--- src/rtl/blksched_pkg.sv ---
// Shared definitions for the block_check_scheduler slice: FSM state
// encoding, ASCII constants used by benches, default parameters and a
// pointer-width helper.
package blksched_pkg;

    localparam int N_REQ_DEF   = 2;
    localparam int TIMEOUT_DEF = 64;

    localparam logic [2:0] ST_IDLE   = 3'd0;
    localparam logic [2:0] ST_CLR    = 3'd1;
    localparam logic [2:0] ST_STREAM = 3'd2;
    localparam logic [2:0] ST_SAMPLE = 3'd3;
    localparam logic [2:0] ST_DONE   = 3'd4;

    typedef enum logic [2:0] {
        IDLE   = ST_IDLE,
        CLR    = ST_CLR,
        STREAM = ST_STREAM,
        SAMPLE = ST_SAMPLE,
        DONE   = ST_DONE
    } state_t;

    localparam logic [7:0] CH_SPACE = 8'h20;
    localparam logic [7:0] CH_B     = 8'h62;
    localparam logic [7:0] CH_E     = 8'h65;
    localparam logic [7:0] CH_G     = 8'h67;
    localparam logic [7:0] CH_I     = 8'h69;
    localparam logic [7:0] CH_N     = 8'h6e;
    localparam logic [7:0] CH_D     = 8'h64;

    // Width of an index into n requesters (at least one bit)
    function automatic int ptr_w(input int n);
        return (n > 1) ? $clog2(n) : 1;
    endfunction

endpackage

--- src/rtl/rr_arbiter.sv ---
// Combinational round-robin pick: first set req bit at or after ptr,
// searching circularly. Output is one-hot, or zero when req is empty.
module rr_arbiter
    import blksched_pkg::*;
#(
    parameter int N  = 2,
    parameter int PW = ptr_w(N)
) (
    input  logic [N-1:0]  req,
    input  logic [PW-1:0] ptr,
    output logic [N-1:0]  gnt
);

    logic          found;
    logic [PW-1:0] idx;

    // Circular priority search starting at ptr
    always_comb begin
        gnt   = '0;
        found = 1'b0;
        idx   = '0;
        for (int k = 0; k < N; k++) begin
            idx = PW'((int'(ptr) + k) % N);
            if (!found && req[idx]) begin
                gnt[idx] = 1'b1;
                found    = 1'b1;
            end
        end
    end

endmodule

--- src/rtl/block_check_scheduler.sv ---
// Shares one begin/end checker between N_REQ character-stream requesters.
// Round-robin session grant, checker clear, character forwarding under
// valid/ready, verdict sampling and return to the owner.
// Optional feature macro: BLKSCHED_TIMEOUT_EN (idle-stream abort with err).
module block_check_scheduler
    import blksched_pkg::*;
#(
    parameter int N_REQ          = N_REQ_DEF,
    parameter int TIMEOUT_CYCLES = TIMEOUT_DEF
) (
    input  logic                 clk,
    input  logic                 reset,
    input  logic [N_REQ-1:0]     req,
    input  logic [8*N_REQ-1:0]   ch_data,
    input  logic [N_REQ-1:0]     ch_valid,
    input  logic [N_REQ-1:0]     ch_last,
    output logic [N_REQ-1:0]     ch_ready,
    output logic [N_REQ-1:0]     grant,
    output logic [N_REQ-1:0]     done,
    output logic [N_REQ-1:0]     pass,
    output logic [N_REQ-1:0]     err,
    output logic [7:0]           chk_data,
    output logic                 chk_en,
    output logic                 chk_rst,
    input  logic                 chk_result
);

    localparam int PW = ptr_w(N_REQ);

    if (N_REQ < 2 || N_REQ > 8 || TIMEOUT_CYCLES < 1) begin : g_bad_cfg
        $error("block_check_scheduler: unsupported N_REQ/TIMEOUT_CYCLES");
    end

    state_t            state;
    logic [PW-1:0]     rr_ptr;
    logic [PW-1:0]     g_idx;
    logic [PW-1:0]     sel_idx;
    logic [PW-1:0]     nxt_ptr;
    logic [N_REQ-1:0]  arb_gnt;
    logic              hs;

    rr_arbiter #(.N(N_REQ), .PW(PW)) u_arb (
        .req (req),
        .ptr (rr_ptr),
        .gnt (arb_gnt)
    );

    // One-hot arbiter result to owner index
    always_comb begin
        sel_idx = '0;
        for (int k = 0; k < N_REQ; k++)
            if (arb_gnt[k]) sel_idx = PW'(k);
    end

    assign nxt_ptr = (g_idx == PW'(N_REQ - 1)) ? '0 : g_idx + 1'b1;
    assign hs      = (state == STREAM) && ch_valid[g_idx];

    // Characters pass straight through; nothing is injected while the owner idles
    assign chk_en   = hs;
    assign chk_data = hs ? ch_data[g_idx*8 +: 8] : 8'h00;
    assign chk_rst  = reset | (state == CLR);

    // Only the owner sees ready, and only while streaming
    always_comb begin
        ch_ready = '0;
        if (state == STREAM) ch_ready[g_idx] = 1'b1;
    end

`ifdef BLKSCHED_TIMEOUT_EN
    localparam int TW = $clog2(TIMEOUT_CYCLES + 1);
    logic [TW-1:0] tcnt;
`else
    assign err = '0;
`endif

    // Session FSM with registered grant/done/pass (and err when enabled)
    always_ff @(posedge clk or posedge reset) begin
        if (reset) begin
            state  <= IDLE;
            rr_ptr <= '0;
            g_idx  <= '0;
            grant  <= '0;
            done   <= '0;
            pass   <= '0;
`ifdef BLKSCHED_TIMEOUT_EN
            err    <= '0;
            tcnt   <= '0;
`endif
        end else begin
            done <= '0;
            case (state)
                IDLE: begin
                    if (|req) begin
                        grant <= arb_gnt;
                        g_idx <= sel_idx;
                        state <= CLR;
                    end
                end
                CLR: begin
`ifdef BLKSCHED_TIMEOUT_EN
                    tcnt <= '0;
`endif
                    if (!req[g_idx]) begin
                        grant  <= '0;
                        rr_ptr <= nxt_ptr;
                        state  <= IDLE;
                    end else begin
                        state <= STREAM;
                    end
                end
                STREAM: begin
                    if (!req[g_idx]) begin
                        grant  <= '0;
                        rr_ptr <= nxt_ptr;
                        state  <= IDLE;
                    end else if (hs) begin
`ifdef BLKSCHED_TIMEOUT_EN
                        tcnt <= '0;
`endif
                        if (ch_last[g_idx]) state <= SAMPLE;
                    end
`ifdef BLKSCHED_TIMEOUT_EN
                    else if (tcnt == TW'(TIMEOUT_CYCLES - 1)) begin
                        pass[g_idx] <= 1'b0;
                        err[g_idx]  <= 1'b1;
                        done[g_idx] <= 1'b1;
                        state       <= DONE;
                    end else begin
                        tcnt <= tcnt + 1'b1;
                    end
`endif
                end
                SAMPLE: begin
                    pass[g_idx] <= chk_result;
                    done[g_idx] <= 1'b1;
`ifdef BLKSCHED_TIMEOUT_EN
                    err[g_idx]  <= 1'b0;
`endif
                    state <= DONE;
                end
                DONE: begin
                    grant  <= '0;
                    rr_ptr <= nxt_ptr;
                    state  <= IDLE;
                end
                default: state <= IDLE;
            endcase
        end
    end

endmodule
--- config.mk ---
export PLATFORM = ihp-sg13g2
export DESIGN_NAME = block_check_scheduler
export DESIGN_NICKNAME = d
export VERILOG_FILES = /design/src/rtl/blksched_pkg.sv /design/src/rtl/rr_arbiter.sv /design/src/rtl/block_check_scheduler.sv
export SDC_FILE = /design/constraint.sdc
export NUM_CORES = 1
export LEC_CHECK = 0
export ABC_CLOCK_PERIOD_IN_PS = 980
export BUFFER_PORTS_ARGS = -buffer_cell sg13g2_buf_4
export CAP_MARGIN = 5
export CORE_AREA = 22 22 85 88
export CTS_BUF_LIST = sg13g2_buf_8
export CTS_CLUSTER_DIAMETER = 100
export DETAILED_ROUTE_END_ITERATION = 16
export DIE_AREA = 0 0 107 110
export PLACE_DENSITY = 0.71
export SYNTH_ARGS = -nofsm -noshare
export SYNTH_HDL_FRONTEND = slang
export SYNTH_SLANG_ARGS = --single-unit
--- constraint.sdc ---
create_clock -name clk -period 0.98 [get_ports clk]
set_clock_uncertainty 0.1 [all_clocks]
set_input_delay 0.196 -clock clk [delete_from_list [all_inputs] [get_ports clk]]
set_output_delay 0.196 -clock clk [all_outputs]
set_load 0.03 [all_outputs]
# Word level (Yosys, flattened, before mapping)
# Cells that the tools add are included.
[totals]
regBits = 11
input_bits = 25
word_cells = 76
[classes]
add_sub_neg = 2
n_lt_le_gt_ge = 6
eq_ne = 8
shifts = 1
muxes = 36
bitwise = 2
reduce_logical = 15
[op_table]
columns = ["cell", "count"]
rows = [
  ["two-way mux 1 bit", 17],
  ["indexed part select 16 x 5 -> 8 bit", 1],
  ["two-way mux 2 bit", 7],
  ["two-way mux 3 bit", 4],
  ["case mux 3 bit (4 select lines)", 1],
  ["two-way mux 8 bit", 1],
  ["== test 3 x 2 -> 1 bit (second input constant)", 2],
  ["less-than comparator 1 x 2 -> 1 bit (second input constant)", 3],
  ["case mux 2 bit (3 select lines)", 1],
  ["AND reduction 3 bit", 2],
  ["logical AND 1 bit", 5],
  ["inequality test 2 bit (second input constant)", 2],
  ["AND reduction 2 bit", 2],
  ["OR reduction 2 bit", 2],
  ["demux 1 bit (select 1 bit)", 3],
  ["== test 3 x 1 -> 1 bit (second input constant)", 1],
  ["== test 3 bit (second input constant)", 1],
  [">= comparator 1 bit (second input constant)", 3],
  ["logical NOT 3 bit", 1],
  ["inequality test 3 x 2 -> 1 bit (second input constant)", 1],
  ["inequality test 3 bit (second input constant)", 1],
  ["nonzero test 3 bit", 1],
  ["adder 1 bit (second input constant)", 2],
  ["bitwise mux 2 bit", 1],
  ["5 further kinds", 5],
]

# Longest topological paths before layout
# Gate-level depths: netlist (run 1).
[logic_depth]
depth_word = 9
mapped_depth = 5
depth_no_buf = 4

# Cells and area by module
# Synthesis (run 1) repeated with hierarchy kept, for this count alone.
[unflattened]
cells_unflattened = 99
hier_area_um2 = 1437.0
[by_module_without_submodules]
columns = ["mod", "instances", "cells_per_inst", "area_per_inst_um2", "seq_area_each_um2"]
rows = [
  ["block_check_scheduler", 1, 95, 1404.3, 538.9],
  ["rr_arbiter", 1, 4, 32.7, 0.0],
]

# Least setup slack after synthesis (run 1)
# OpenSTA, ideal clock, no wires.
[synth_timing]
kind = "reg2out"
startpoint = "register g_idx"
endpoint = "output port chk_data[0]"
arrival_time_ns = 0.744
required_ns = 0.684
path_slack_ns = -0.060
stages_incl_launch_ff = 5
path_buffers = 1
path_cell_list = "dfrbpq_1 -> mux2_1 -> nand3_1 -> buf_4 -> nor2_1"
[synth_via]
elab_chain_len = 4
word_cells_on_any_way = 5
cone_classes = "shift: 1; mux: 3; reduce/logical: 1"
[synth_lines]
columns = ["item", "line_no", "source"]
rows = [
  ["start: declaration", "block_check_scheduler.sv:36", "logic [PW-1:0] g_idx;"],
  ["start signal: assignment", "block_check_scheduler.sv:95", "g_idx <= sel_idx;"],
  ["branches (longest 3 deep; another with indexed part select 16 x 5 -> 8 bit)", "n/a", ""],
  ["two-way mux 8 bit *", "block_check_scheduler.sv:60", "assign chk_data = hs ? ch_data[g_idx*8 +: 8] : 8'h00;"],
  ["end: declaration", "block_check_scheduler.sv:22", "output logic [7:0] chk_data,"],
]
# Every way passes the cells marked *. The select of a mux whose other input is x is not followed.

# Worst setup path after layout (run 1)
[layout_timing]
startpoint = "register g_idx"
endpoint = "output port chk_en"
[layout_via]
elab_chain_len = 3
[layout_lines]
columns = ["item", "line_no", "source"]
rows = [
  ["two-way mux 1 bit (implied by the code) (2 in series)", "block_check_scheduler.sv:56", "assign hs = (state == STREAM) && ch_valid[g_idx];"],
  ["logical AND 1 bit", "block_check_scheduler.sv:56", ""],
  ["end: declaration", "block_check_scheduler.sv:23", "output logic chk_en,"],
]
# No other way between the ends. The select of a mux whose other input is x is not followed.

==> impl_metrics.prom, run 1 <==
# TYPE chip_impl_metric gauge
chip_impl_info{name="status",value="complete, but fails checks"} 1
chip_impl_info{name="violations",value="negative setup slack"} 1
chip_impl_metric{name="max-slew-margin-rel",unit="%"} 92.30
chip_impl_metric{name="grt_first_pass_wirelength",unit="mm"} 5.544
chip_impl_metric{name="horizontal_die_dimension",unit="µm"} 107
chip_impl_metric{name="p_per_area",unit="nW/µm²"} 1139
chip_impl_metric{name="htree_levels",unit=""} 1
chip_impl_metric{name="final_core_occ",unit="%"} 58.02
chip_impl_metric{name="drc",unit=""} 0
chip_impl_metric{name="numCtsBuffers",unit=""} 3
chip_impl_metric{name="totalWireLength",unit="mm"} 3.963
chip_impl_info{name="hold_end",value="pass[0]"} 1
chip_impl_metric{name="gp_congestion",unit=""} 0.5528
chip_impl_metric{name="leakagePower",unit="µW"} 0.1304
chip_impl_info{name="grt_setup_unrepaired",value="true"} 1
chip_impl_metric{name="reg2reg_setup_slack",unit="ps"} -40
chip_impl_metric{name="number_of_max_fanout_violations_in_the_final_report",unit=""} 0
chip_impl_info{name="root_buffer",value="buf_8"} 1
chip_impl_metric{name="synth_sequential_area_ratio",unit="%"} 42.61
chip_impl_info{name="critical_path.reg2reg.endpoint",value="state[0]"} 1
chip_impl_metric{name="syn-mean-instance-area",unit="µm²"} 14.37
chip_impl_metric{name="fp.dieH",unit="µm"} 110
chip_impl_metric{name="place.detailed.instances",unit=""} 142
chip_impl_metric{name="synthToLayoutAreaGrowth",unit="%"} 85.37
chip_impl_metric{name="endpoints_failing_setup",unit=""} 13
chip_impl_metric{name="final.period_utilization",unit="%"} 119.3
chip_impl_metric{name="routed-via-count",unit=""} 744
chip_impl_info{name="synthFlopType",value="dfrbpq_1"} 1
chip_impl_metric{name="worstMarginPinSlew",unit="ps"} 193.1
chip_impl_metric{name="achievable-frequency",unit="MHz"} 855.6
chip_impl_metric{name="grt_remaining_overflow",unit=""} 0
chip_impl_metric{name="grt_antenna_before_repair",unit=""} 0
chip_impl_metric{name="drtPass1Iterations",unit=""} 4
chip_impl_metric{name="worst_skew_pair.late_latency",unit="ps"} 130
chip_impl_metric{name="dp_hpwl",unit="mm"} 3.062
chip_impl_metric{name="num_antenna_cells",unit=""} 0
chip_impl_metric{name="yosysWarningCount",unit=""} 1
chip_impl_metric{name="worst_hold_path.num_cells",unit=""} 2
chip_impl_metric{name="global_route.usage.total",unit="%"} 4.484
chip_impl_metric{name="row_count",unit=""} 17
chip_impl_metric{name="timing.critical_path.arrival",unit="ps"} 870
chip_impl_metric{name="fin_cells",unit=""} 151
chip_impl_info{name="end_kind",value="output pin"} 1
chip_impl_metric{name="fin_ws",unit="ps"} -188.7
chip_impl_metric{name="io_pins",unit=""} 45
chip_impl_metric{name="n_tap_cell",unit=""} 0
chip_impl_metric{name="setup_tns",unit="ps"} -1779
chip_impl_metric{name="synth.distinct_cells",unit=""} 23
chip_impl_metric{name="post_synthesis_register_bit_count",unit=""} 11
chip_impl_metric{name="hold_vio_cnt_final",unit=""} 0
chip_impl_metric{name="clkTransAtPathRegs",unit="ps"} 30
chip_impl_metric{name="syn_inst",unit=""} 88
chip_impl_metric{name="number_of_nets_at_the_end_of_the_flow",unit=""} 177
chip_impl_metric{name="timing.reg2reg.worst_path_depth",unit=""} 6
chip_impl_metric{name="period_needed",unit="ps"} 1169
chip_impl_metric{name="design_power_total",unit="µW"} 2671
chip_impl_metric{name="die_area",unit="µm²"} 11770
chip_impl_metric{name="dr_wl_metal3",unit="mm"} 1.504
chip_impl_metric{name="drive_above_1_share",unit="%"} 52.98
chip_impl_metric{name="floorplan.initialDensity",unit="%"} 31.30
chip_impl_metric{name="cts_sinks",unit=""} 11
chip_impl_metric{name="maximum_number_of_pins_on_one_net_before_global_route_repair",unit=""} 9
chip_impl_metric{name="wl_metal4",unit="µm"} 55
chip_impl_info{name="timing.rr.start",value="g_idx"} 1
chip_impl_info{name="critPathKind",value="register to output pin"} 1
chip_impl_metric{name="synth_area",unit="µm²"} 1265
chip_impl_info{name="path_category_of_the_worst_min_delay_check",value="input pin to register"} 1
chip_impl_metric{name="cap_violations",unit=""} 0
chip_impl_metric{name="cp_max_fo",unit=""} 8
chip_impl_metric{name="slew_violations",unit=""} 0
chip_impl_metric{name="viasPerCell",unit=""} 4.927
chip_impl_metric{name="detail-route-antenna-nets",unit=""} 0
chip_impl_metric{name="route.layer.metal2.wl",unit="mm"} 2.404
chip_impl_metric{name="core",unit="µm²"} 4041
chip_impl_metric{name="vdd_ir_drop_max",unit="mV"} 8.197
chip_impl_info{name="min_from",value="chk_result"} 1
chip_impl_info{name="cts_tree",value="built"} 1
chip_impl_metric{name="cts.path.max_buffers",unit=""} 2
chip_impl_metric{name="vias_in_the_first_global_route",unit=""} 797
chip_impl_metric{name="average_wire_per_standard_cell",unit="µm"} 26.25
chip_impl_metric{name="holdWs",unit="ps"} 165.8
chip_impl_metric{name="numPortBuffers",unit=""} 42
chip_impl_info{name="worstSetupStartpointType",value="register"} 1
chip_impl_metric{name="detailedRoute.firstIterationViolations",unit=""} 27
chip_impl_metric{name="worstPathRequired",unit="ps"} 680
==> area by class of cell <==
class                   count  area (µm²)
flip-flops and latches     11       546.1
multi-input cells          66       716.7
clock inverters             1       5.443
inverters                   5       32.66
fillers                   226        1696
repair buffers             63       958.0
clock buffers               3       70.76
tie cells                   2       14.52
==> layout by cell type (no fill, tap or decap), types with 2 or more instances in the layout <==
cell	count
buf_4	34
buf_8	18
nor2_2	13
and2_1	11
a21oi_1	10
buf_1	9
dfrbpq_1	7
inv_1	5
mux2_1	5
buf_2	5
dfrbpq_2	4
nor3_2	3
a21o_1	3
nor2_1	3
nand3_1	3
nand2_1	2
nand2b_1	2
o21ai_1	2
tielo	2
==> sequential cells by signal (all words and copies together) (netlist names) <==
signal,flops
done,2
rr_ptr,1
grant,2
g_idx,1
state,3
pass,2
==> cells in the mapped netlist, types with 2 or more instances <==
master | number | share of area (%)
inv_1 | 5 | 2.2
mux2_1 | 5 | 7.2
nand2b_1 | 2 | 1.4
nor2_1 | 15 | 8.6
o21ai_1 | 2 | 1.4
a21o_1 | 3 | 3.0
dfrbpq_1 | 11 | 43
nand2_1 | 3 | 1.7
nor3_1 | 4 | 2.9
and2_1 | 11 | 7.9
a21oi_1 | 10 | 7.2
buf_1 | 4 | 2.3
nand3_1 | 3 | 2.2
==> worst max-delay path: stages, from the launching register on <==
cell,delay [ps]
dfrbpq_2,190
mux2_1,140
nand3_1,120
buf_8,130
buf_4,80
inv_4,20
buf_8,70
==> power by group <==
| part | internal, µW | total, µW | switching [µW] |
|---|---|---|---|
| Clock | 229 | 345 | 116 |
| Combinational | 735 | 1410 | 678 |
| Sequential | 845 | 913 | 68.1 |
| Total | 1810 | 2670 | 862 |
==> layer usage <==
| metal | vias to the layer above | track usage (%) | part of all wire (%) |
|---|---|---|---|
| Metal5 | - | 0 | 0 |
| Metal4 | 0 | 0 | 1.4 |
| Metal3 | 10 | 6.178 | 38 |
| Metal2 | 313 | 12.46 | 61 |
| Metal1 | 421 | - | - |
==> metrics by stage <==
step / instance area [µm²] / setup slack [ps]
2_1_floorplan: 1272 / -60.31
3_3_place_gp: 1970 / -147.2
3_5_place_dp: 1970 / -166.0
4_1_cts: 2197 / -188.8
5_1_grt: 2344 / -240.9
6_report: 2344 / -188.7
==> what timing repair did <==
item | 4_1_cts | 5_1_grt
hold endpoints to repair | 0 | 0
hold buffers | 0 | 0
endpoints found under the setup margin | 17 | 18
resized for setup | 24 | 19
setup buffers | 3 | 3
pin swaps | 7 | 9
==> worst max path at each step <==
stage / startpoint / endpoint / slack [ps] / depth (start not counted)
after global routing: g_idx / chk_data[2] / -240 / 5
final: g_idx / chk_en / -190 / 6
after detailed placement: ch_valid[0] / chk_data[2] / -170 / 6
after global placement: ch_valid[0] / chk_data[1] / -150 / 6
after floorplan: g_idx / chk_data[0] / -60 / 4
after CTS: g_idx / chk_data[3] / -190 / 5
==> logic make-up (layout without fill, tap and decap cells) <==
| group | Yosys count | in the layout | share of synthesized area (%) |
|---|---|---|---|
| multiplexers | 5 | 5 | 7.174 |
| other | 1 | 2 | 0.5739 |
| XOR/XNOR | 1 | 1 | 1.148 |
| buffers and inverters | 10 | 72 | 5.596 |
| flip-flops | 11 | 11 | 42.61 |
| AND/OR/NAND/NOR | 44 | 44 | 30.42 |
| AO/OA/AOI/OAI | 16 | 16 | 12.48 |
No activity file was read; power rests on OpenSTA's default activity.
==> inputs of run 2 (changes only) <==
CORE_AREA = 20 20 83 86   (was 22 22 85 88)
DIE_AREA = 0 0 103 106   (was 0 0 107 110)
SKIP_CTS_REPAIR_TIMING = 1   (was unset)
==> run 2 against run 1 <==
Net effect: the run still ends with negative setup slack unresolved; fmax about the same; critical path type unchanged; total power down 0.34%; wire length down 3.3%; clock power decreased by 3%; register-to-register slack worse by 40 ps; cell count grew 2.6%; via count is 5.0% higher; sequential power is 0.5% higher; clock-buffer cell count did not move; sequential share of layout area fell by 0.20 points; global-route usage increased by 0.32 points; largest power group unchanged; worst hold slack gained 1.6 ps.
==> impl_metrics.prom, run 2 (same netlist as run 1, synthesis figures left out) <==
# TYPE chip_impl_metric gauge
chip_impl_metric{name="final_core_occ",unit="%"} 62.64
chip_impl_info{name="root_buffer",value="buf_8"} 1
chip_impl_metric{name="vias_in_the_first_global_route",unit=""} 820
chip_impl_metric{name="internal_power",unit="µW"} 1806
chip_impl_metric{name="detail-route-antenna-nets",unit=""} 0
chip_impl_info{name="cp_cell_sequence",value="mux2_1 > nand3_1 > buf_2 > nor2_2 > buf_8"} 1
chip_impl_metric{name="power_switching_share",unit="%"} 32.15
chip_impl_metric{name="drtPass1Iterations",unit=""} 4
chip_impl_metric{name="detailedRoute.firstIterationViolations",unit=""} 41
chip_impl_metric{name="p_switching",unit="µW"} 855.8
chip_impl_metric{name="global_route.usage.total",unit="%"} 4.807
chip_impl_metric{name="cts_sinks",unit=""} 11
chip_impl_metric{name="leakagePower",unit="µW"} 0.1145
chip_impl_metric{name="core",unit="µm²"} 3774
chip_impl_metric{name="totalWireLength",unit="mm"} 3.833
chip_impl_metric{name="row_count",unit=""} 16
chip_impl_metric{name="holdWs",unit="ps"} 167.4
chip_impl_metric{name="htree_levels",unit=""} 1
chip_impl_metric{name="timing.critical_path.arrival",unit="ps"} 870
chip_impl_info{name="layout_common_cells",value="buf_4 (35), buf_8 (16), nor2_2 (12)"} 1
chip_impl_metric{name="clkTransAtPathRegs",unit="ps"} 30
chip_impl_metric{name="fp.dieH",unit="µm"} 106
chip_impl_metric{name="number_of_max_fanout_violations_in_the_final_report",unit=""} 0
chip_impl_metric{name="dp_hpwl",unit="mm"} 3.125
chip_impl_metric{name="grt_first_pass_wirelength",unit="mm"} 5.580
chip_impl_metric{name="num_antenna_cells",unit=""} 0
chip_impl_metric{name="numPortBuffers",unit=""} 42
chip_impl_metric{name="gp_congestion",unit=""} 0.6081
chip_impl_info{name="worstSetupStartpointType",value="register"} 1
chip_impl_metric{name="detailedPlace.worstSlack",unit="ps"} -144.4
chip_impl_metric{name="cp_peak_stage_delay",unit="ps"} 190
chip_impl_metric{name="hold_vio_cnt_final",unit=""} 0
chip_impl_metric{name="fin_ws",unit="ps"} -189.0
chip_impl_metric{name="floorplan.initialDensity",unit="%"} 33.51
chip_impl_info{name="path_category_of_the_worst_min_delay_check",value="input pin to register"} 1
chip_impl_info{name="critical-path-slowest-cell",value="dfrbpq_2"} 1
chip_impl_metric{name="share_seq_of_total_power",unit="%"} 34.5
chip_impl_metric{name="share_clk_of_total_power",unit="%"} 12.6
chip_impl_metric{name="cp_max_fo",unit=""} 4
chip_impl_metric{name="period_needed",unit="ps"} 1169
chip_impl_info{name="status",value="complete, but fails checks"} 1
chip_impl_metric{name="p_per_area",unit="nW/µm²"} 1126
chip_impl_metric{name="routed-via-count",unit=""} 781
chip_impl_metric{name="design_power_total",unit="µW"} 2662
chip_impl_info{name="largest-register",value="state"} 1
chip_impl_metric{name="cap_violations",unit=""} 0
chip_impl_info{name="cts_tree",value="built"} 1
chip_impl_metric{name="drive_above_1_share",unit="%"} 54.19
chip_impl_metric{name="n_tap_cell",unit=""} 0
chip_impl_metric{name="slew_violations",unit=""} 0
chip_impl_metric{name="maximum_number_of_pins_on_one_net_before_global_route_repair",unit=""} 8
chip_impl_metric{name="max-slew-margin-rel",unit="%"} 93.59
chip_impl_metric{name="horizontal_die_dimension",unit="µm"} 103
chip_impl_metric{name="drc",unit=""} 0
chip_impl_metric{name="grt_antenna_before_repair",unit=""} 0
chip_impl_metric{name="worst_skew_pair.late_latency",unit="ps"} 120
chip_impl_metric{name="worstMarginPinSlew",unit="ps"} 160.7
chip_impl_metric{name="numCtsBuffers",unit=""} 3
chip_impl_metric{name="io_pins",unit=""} 45
chip_impl_metric{name="largest_register_ff_count",unit=""} 3
chip_impl_metric{name="viasPerCell",unit=""} 5.039
chip_impl_info{name="grt_setup_unrepaired",value="true"} 1
chip_impl_metric{name="achievable-frequency",unit="MHz"} 855.4
chip_impl_metric{name="worstPathRequired",unit="ps"} 680
chip_impl_metric{name="die_area",unit="µm²"} 10920
chip_impl_info{name="mostFrequentLayoutCell",value="buf_4"} 1
chip_impl_metric{name="cts.path.max_buffers",unit=""} 2
chip_impl_metric{name="vdd_ir_drop_max",unit="mV"} 3.742
chip_impl_info{name="critPathKind",value="register to output pin"} 1
chip_impl_info{name="violations",value="negative setup slack"} 1
chip_impl_metric{name="grt_remaining_overflow",unit=""} 0
chip_impl_metric{name="synthToLayoutAreaGrowth",unit="%"} 86.94
chip_impl_info{name="end_kind",value="output pin"} 1
chip_impl_metric{name="number_of_nets_at_the_end_of_the_flow",unit=""} 181
chip_impl_metric{name="combinationalPowerShare",unit="%"} 52.9
chip_impl_metric{name="endpoints_failing_setup",unit=""} 15
chip_impl_metric{name="final.period_utilization",unit="%"} 119.3
chip_impl_metric{name="average_wire_per_standard_cell",unit="µm"} 24.73
-- run 2: power groups by stage --
stage,sequential (µW),clock [µW],combinational [µW]
floorplan,991,0,543
global placement,903,0,1090
detailed placement,905,0,1120
CTS,902,346,1130
global route,938,361,1520
finish,918,336,1410
-- run 2: critical path: cells and delay by family, from the launching register on --
family        cells  cell delay [ps]
buf+inv           2              230
flops             1              190
simple gates      2              190
mux               1              130
-- run 2: path summary, 6_finish.rpt --
check                      startpoint           to  slack, ps  depth (start not counted)
setup / recovery                g_idx  chk_data[0]       -190                          5
hold / removal             chk_result      pass[1]        170                          2
setup reg to reg             state[1]       rr_ptr        -80                          7
hold reg to reg               pass[1]      pass[1]        220                          1
max in group asynchronous       reset        g_idx        300                          3
min in group asynchronous       reset      done[0]        300                          2
-- run 2: cell type report --
cell class	count	area [µm²]
multi-input combinational	66	725.8
inverter	5	34.47
fill	194	1410
timing repair buffer	67	967.1
clock buffer	3	70.76
clock inverter	1	5.443
tie	2	14.52
sequential	11	546.1
-- run 2: metal layers --
| metal | global-route usage (%) | wire, µm | vias to the layer above |
|---|---|---|---|
| Metal5 | 0 | 0 | - |
| Metal1 | - | - | 431 |
| Metal3 | 7.933 | 1923 | 10 |
| Metal2 | 11.86 | 1875 | 340 |
| Metal4 | 0 | 34 | 0 |
-- run 2: per-stage QoR --
step | cell area, µm² | cells | setup TNS [ps]
floorplan | 1272 | 89 | -482.4
global placement | 1994 | 146 | -695.3
detailed placement | 1994 | 146 | -1032
CTS | 2070 | 150 | -2584
global route | 2364 | 155 | -2711
finish | 2364 | 155 | -1905
==> inputs of run 3 (changes only) <==
CELL_PAD_IN_SITES_DETAIL_PLACEMENT = 2   (was unset)
CELL_PAD_IN_SITES_GLOBAL_PLACEMENT = 2   (was unset)
CORE_AREA = unset   (was 20 20 83 86)
CORE_ASPECT_RATIO = 0.9   (was unset)
CORE_MARGIN = 20   (was unset)
CORE_UTILIZATION = 26   (was unset)
CTS_BUF_LIST = sg13g2_buf_2 sg13g2_buf_4 sg13g2_buf_8   (was sg13g2_buf_8)
CTS_CLUSTER_SIZE = 8   (was unset)
DIE_AREA = unset   (was 0 0 103 106)
PLACE_DENSITY = 0.92   (was 0.71)
==> run 3 against run 2 <==
Net effect: the flow still finishes with violations (negative setup slack); clock power down 35%; worst setup slack got worse by 92 ps; critical path depth rose by 1; design area down 9.1%; total power fell by 9.1%; first-iteration DRC count decreased by 24%; worst hold slack lost 48 ps; register-to-register slack hardly changed; via count is 1.4% higher; fmax fell by 7.3%; clock-buffer cell count unchanged; global-route usage increased by 0.17 points; critical endpoint is now chk_data[7]; highest routed layer is now Metal3.
==> impl_metrics.prom, run 3 (same netlist as run 1, synthesis figures left out) <==
# TYPE chip_impl_metric gauge
chip_impl_info{name="status",value="complete, but fails checks"} 1
chip_impl_info{name="violations",value="negative setup slack"} 1
chip_impl_metric{name="timing.reg2reg.worst_path_depth",unit=""} 5
chip_impl_info{name="largest-register",value="state"} 1
chip_impl_metric{name="cp_max_fo",unit=""} 3
chip_impl_metric{name="setup_tns",unit="ps"} -2910
chip_impl_metric{name="die_area",unit="µm²"} 12050
chip_impl_metric{name="grt_first_pass_wirelength",unit="mm"} 6.307
chip_impl_metric{name="io_pins",unit=""} 45
chip_impl_metric{name="cts_sinks",unit=""} 11
chip_impl_metric{name="detail-route-antenna-nets",unit=""} 0
chip_impl_metric{name="filler_cell_count",unit=""} 295
chip_impl_info{name="mostFrequentLayoutCell",value="buf_4"} 1
chip_impl_metric{name="reg2reg_setup_slack",unit="ps"} -70
chip_impl_metric{name="row_count",unit=""} 16
chip_impl_metric{name="grt_antenna_before_repair",unit=""} 0
chip_impl_metric{name="dp_hpwl",unit="mm"} 3.836
chip_impl_metric{name="p_per_area",unit="nW/µm²"} 1126
chip_impl_metric{name="worst_hold_path.num_cells",unit=""} 2
chip_impl_metric{name="average_wire_per_standard_cell",unit="µm"} 31.19
chip_impl_metric{name="global_route.usage.total",unit="%"} 4.973
chip_impl_metric{name="place.detailed.instances",unit=""} 140
chip_impl_metric{name="core",unit="µm²"} 4413
chip_impl_info{name="timing.rr.start",value="state[0]"} 1
chip_impl_info{name="path_delay_family",value="buffers and inverters"} 1
chip_impl_metric{name="drc",unit=""} 0
chip_impl_metric{name="worstMarginPinSlew",unit="ps"} 234.3
chip_impl_metric{name="timing.critical_path.arrival",unit="ps"} 960
chip_impl_metric{name="num_antenna_cells",unit=""} 0
chip_impl_metric{name="vdd_ir_drop_max",unit="mV"} 8.913
chip_impl_metric{name="largest_register_ff_count",unit=""} 3
chip_impl_metric{name="final_core_occ",unit="%"} 48.68
chip_impl_info{name="layout_common_cells",value="buf_4 (43), and2_1 (11), nor2_1 (9), a21oi_1 (9), dfrbpq_1 (9)"} 1
chip_impl_metric{name="viasPerCell",unit=""} 5.388
chip_impl_metric{name="worstPathRequired",unit="ps"} 680
chip_impl_metric{name="number_of_max_fanout_violations_in_the_final_report",unit=""} 0
chip_impl_info{name="end_kind",value="output pin"} 1
chip_impl_metric{name="achievable-frequency",unit="MHz"} 793.2
chip_impl_info{name="cts_tree",value="built"} 1
chip_impl_info{name="critical_path.reg2reg.endpoint",value="grant[0]"} 1
chip_impl_metric{name="numCtsBuffers",unit=""} 3
chip_impl_metric{name="slew_violations",unit=""} 0
chip_impl_info{name="critPathKind",value="register to output pin"} 1
chip_impl_info{name="cp_cell_sequence",value="mux2_1 > nand3_1 > buf_2 > buf_1 > nor2_2 > buf_8"} 1
chip_impl_metric{name="maximum_number_of_pins_on_one_net_before_global_route_repair",unit=""} 9
chip_impl_metric{name="gp_congestion",unit=""} 0.4994
chip_impl_info{name="root_buffer",value="buf_4"} 1
chip_impl_metric{name="detailedRoute.firstIterationViolations",unit=""} 31
chip_impl_metric{name="drtPass1Iterations",unit=""} 4
chip_impl_metric{name="drive_above_1_share",unit="%"} 46.94
chip_impl_metric{name="floorplan.initialDensity",unit="%"} 28.66
chip_impl_metric{name="path_buf_inv",unit=""} 3
chip_impl_metric{name="vias_in_the_first_global_route",unit=""} 852
chip_impl_metric{name="synthToLayoutAreaGrowth",unit="%"} 69.87
chip_impl_metric{name="grt_remaining_overflow",unit=""} 0
chip_impl_metric{name="holdWs",unit="ps"} 119.1
chip_impl_metric{name="number_of_nets_at_the_end_of_the_flow",unit=""} 173
chip_impl_metric{name="fp.dieH",unit="µm"} 106.2
chip_impl_metric{name="max-slew-margin-rel",unit="%"} 90.65
chip_impl_metric{name="n_tap_cell",unit=""} 0
chip_impl_metric{name="totalWireLength",unit="mm"} 4.585
chip_impl_metric{name="fin_cells",unit=""} 147
chip_impl_info{name="critical-path-slowest-cell",value="dfrbpq_2"} 1
chip_impl_metric{name="period_needed",unit="ps"} 1261
chip_impl_metric{name="worst_skew_pair.late_latency",unit="ps"} 170
chip_impl_metric{name="horizontal_die_dimension",unit="µm"} 113.5
chip_impl_metric{name="cts.path.max_buffers",unit=""} 2
chip_impl_metric{name="fin_ws",unit="ps"} -280.7
chip_impl_info{name="hold_end",value="pass[0]"} 1
chip_impl_info{name="min_from",value="chk_result"} 1
chip_impl_metric{name="final.period_utilization",unit="%"} 128.6
chip_impl_metric{name="cap_violations",unit=""} 0
chip_impl_metric{name="clkTransAtPathRegs",unit="ps"} 50
chip_impl_metric{name="htree_levels",unit=""} 1
chip_impl_info{name="grt_setup_unrepaired",value="true"} 1
chip_impl_metric{name="numPortBuffers",unit=""} 42
chip_impl_metric{name="leakagePower",unit="µW"} 0.1574
chip_impl_metric{name="endpoints_failing_setup",unit=""} 18
chip_impl_info{name="path_category_of_the_worst_min_delay_check",value="input pin to register"} 1
chip_impl_metric{name="cp_peak_stage_delay",unit="ps"} 190
chip_impl_metric{name="routed-via-count",unit=""} 792
chip_impl_metric{name="hold_vio_cnt_final",unit=""} 0
chip_impl_info{name="worstSetupStartpointType",value="register"} 1
run 3: changes by cell type in the layout (fill, tap and decap cells not counted), moves of 2 or more:
cell | before | now
nor3_1 | 0 | 3
dfrbpq_2 | 4 | 2
nor2_2 | 12 | 7
buf_8 | 16 | 6
buf_4 | 35 | 43
buf_1 | 11 | 8
dfrbpq_1 | 7 | 9
buf_2 | 8 | 5
nor3_2 | 4 | 1
nor2_1 | 4 | 9
run 3: worst max-delay path by stage:
stage	startpoint	endpoint	slack, ps	depth (start not counted)
6_report	g_idx	chk_data[7]	-280	6
2_1_floorplan	g_idx	chk_data[0]	-60	4
5_1_grt	g_idx	chk_data[7]	-350	6
3_3_place_gp	ch_valid[0]	chk_data[5]	-90	6
3_5_place_dp	ch_valid[1]	chk_data[2]	-190	6
4_1_cts	g_idx	chk_data[2]	-380	5
run 3: area by class of cell:
cell class / instances / area, µm² / share of cell area (%)
multi-input combinational: 66 / 687.7 / 32.01
clock buffer: 3 / 43.55 / 2.027
sequential: 11 / 542.5 / 25.25
timing repair buffer: 59 / 825.6 / 38.43
clock inverter: 1 / 5.443 / 0.2534
tie: 2 / 14.52 / 0.6757
inverter: 5 / 29.03 / 1.351
run 3: metrics by stage:
step | total power, µW | area (µm²) | setup WS, ps
global route | 2577 | 2148 | -345.4
detailed placement | 2074 | 1974 | -190.6
CTS | 2301 | 2023 | -384.6
finish | 2419 | 2148 | -280.7
global placement | 2006 | 1974 | -89.17
floorplan | 1534 | 1272 | -60.31
run 3: worst reg2reg max path, stage by stage, from the launching register on:
cell	delay [ps]
dfrbpq_1	200
buf_2	110
nor3_1	220
nand2_1	150
a21oi_1	90
a21o_1	80
run 3: layer usage:
metal | GRT usage, % | up-vias | routed length, µm
Metal1 | - | 418 | -
Metal2 | 13.30 | 374 | 2855
Metal3 | 7.359 | 0 | 1729
Metal4 | 0 | 0 | 0
Metal5 | 0 | - | 0
run 3: power by group:
group | internal (µW) | switching, µW
Sequential | 837 | 71.1
Combinational | 633 | 658
Clock | 116 | 104
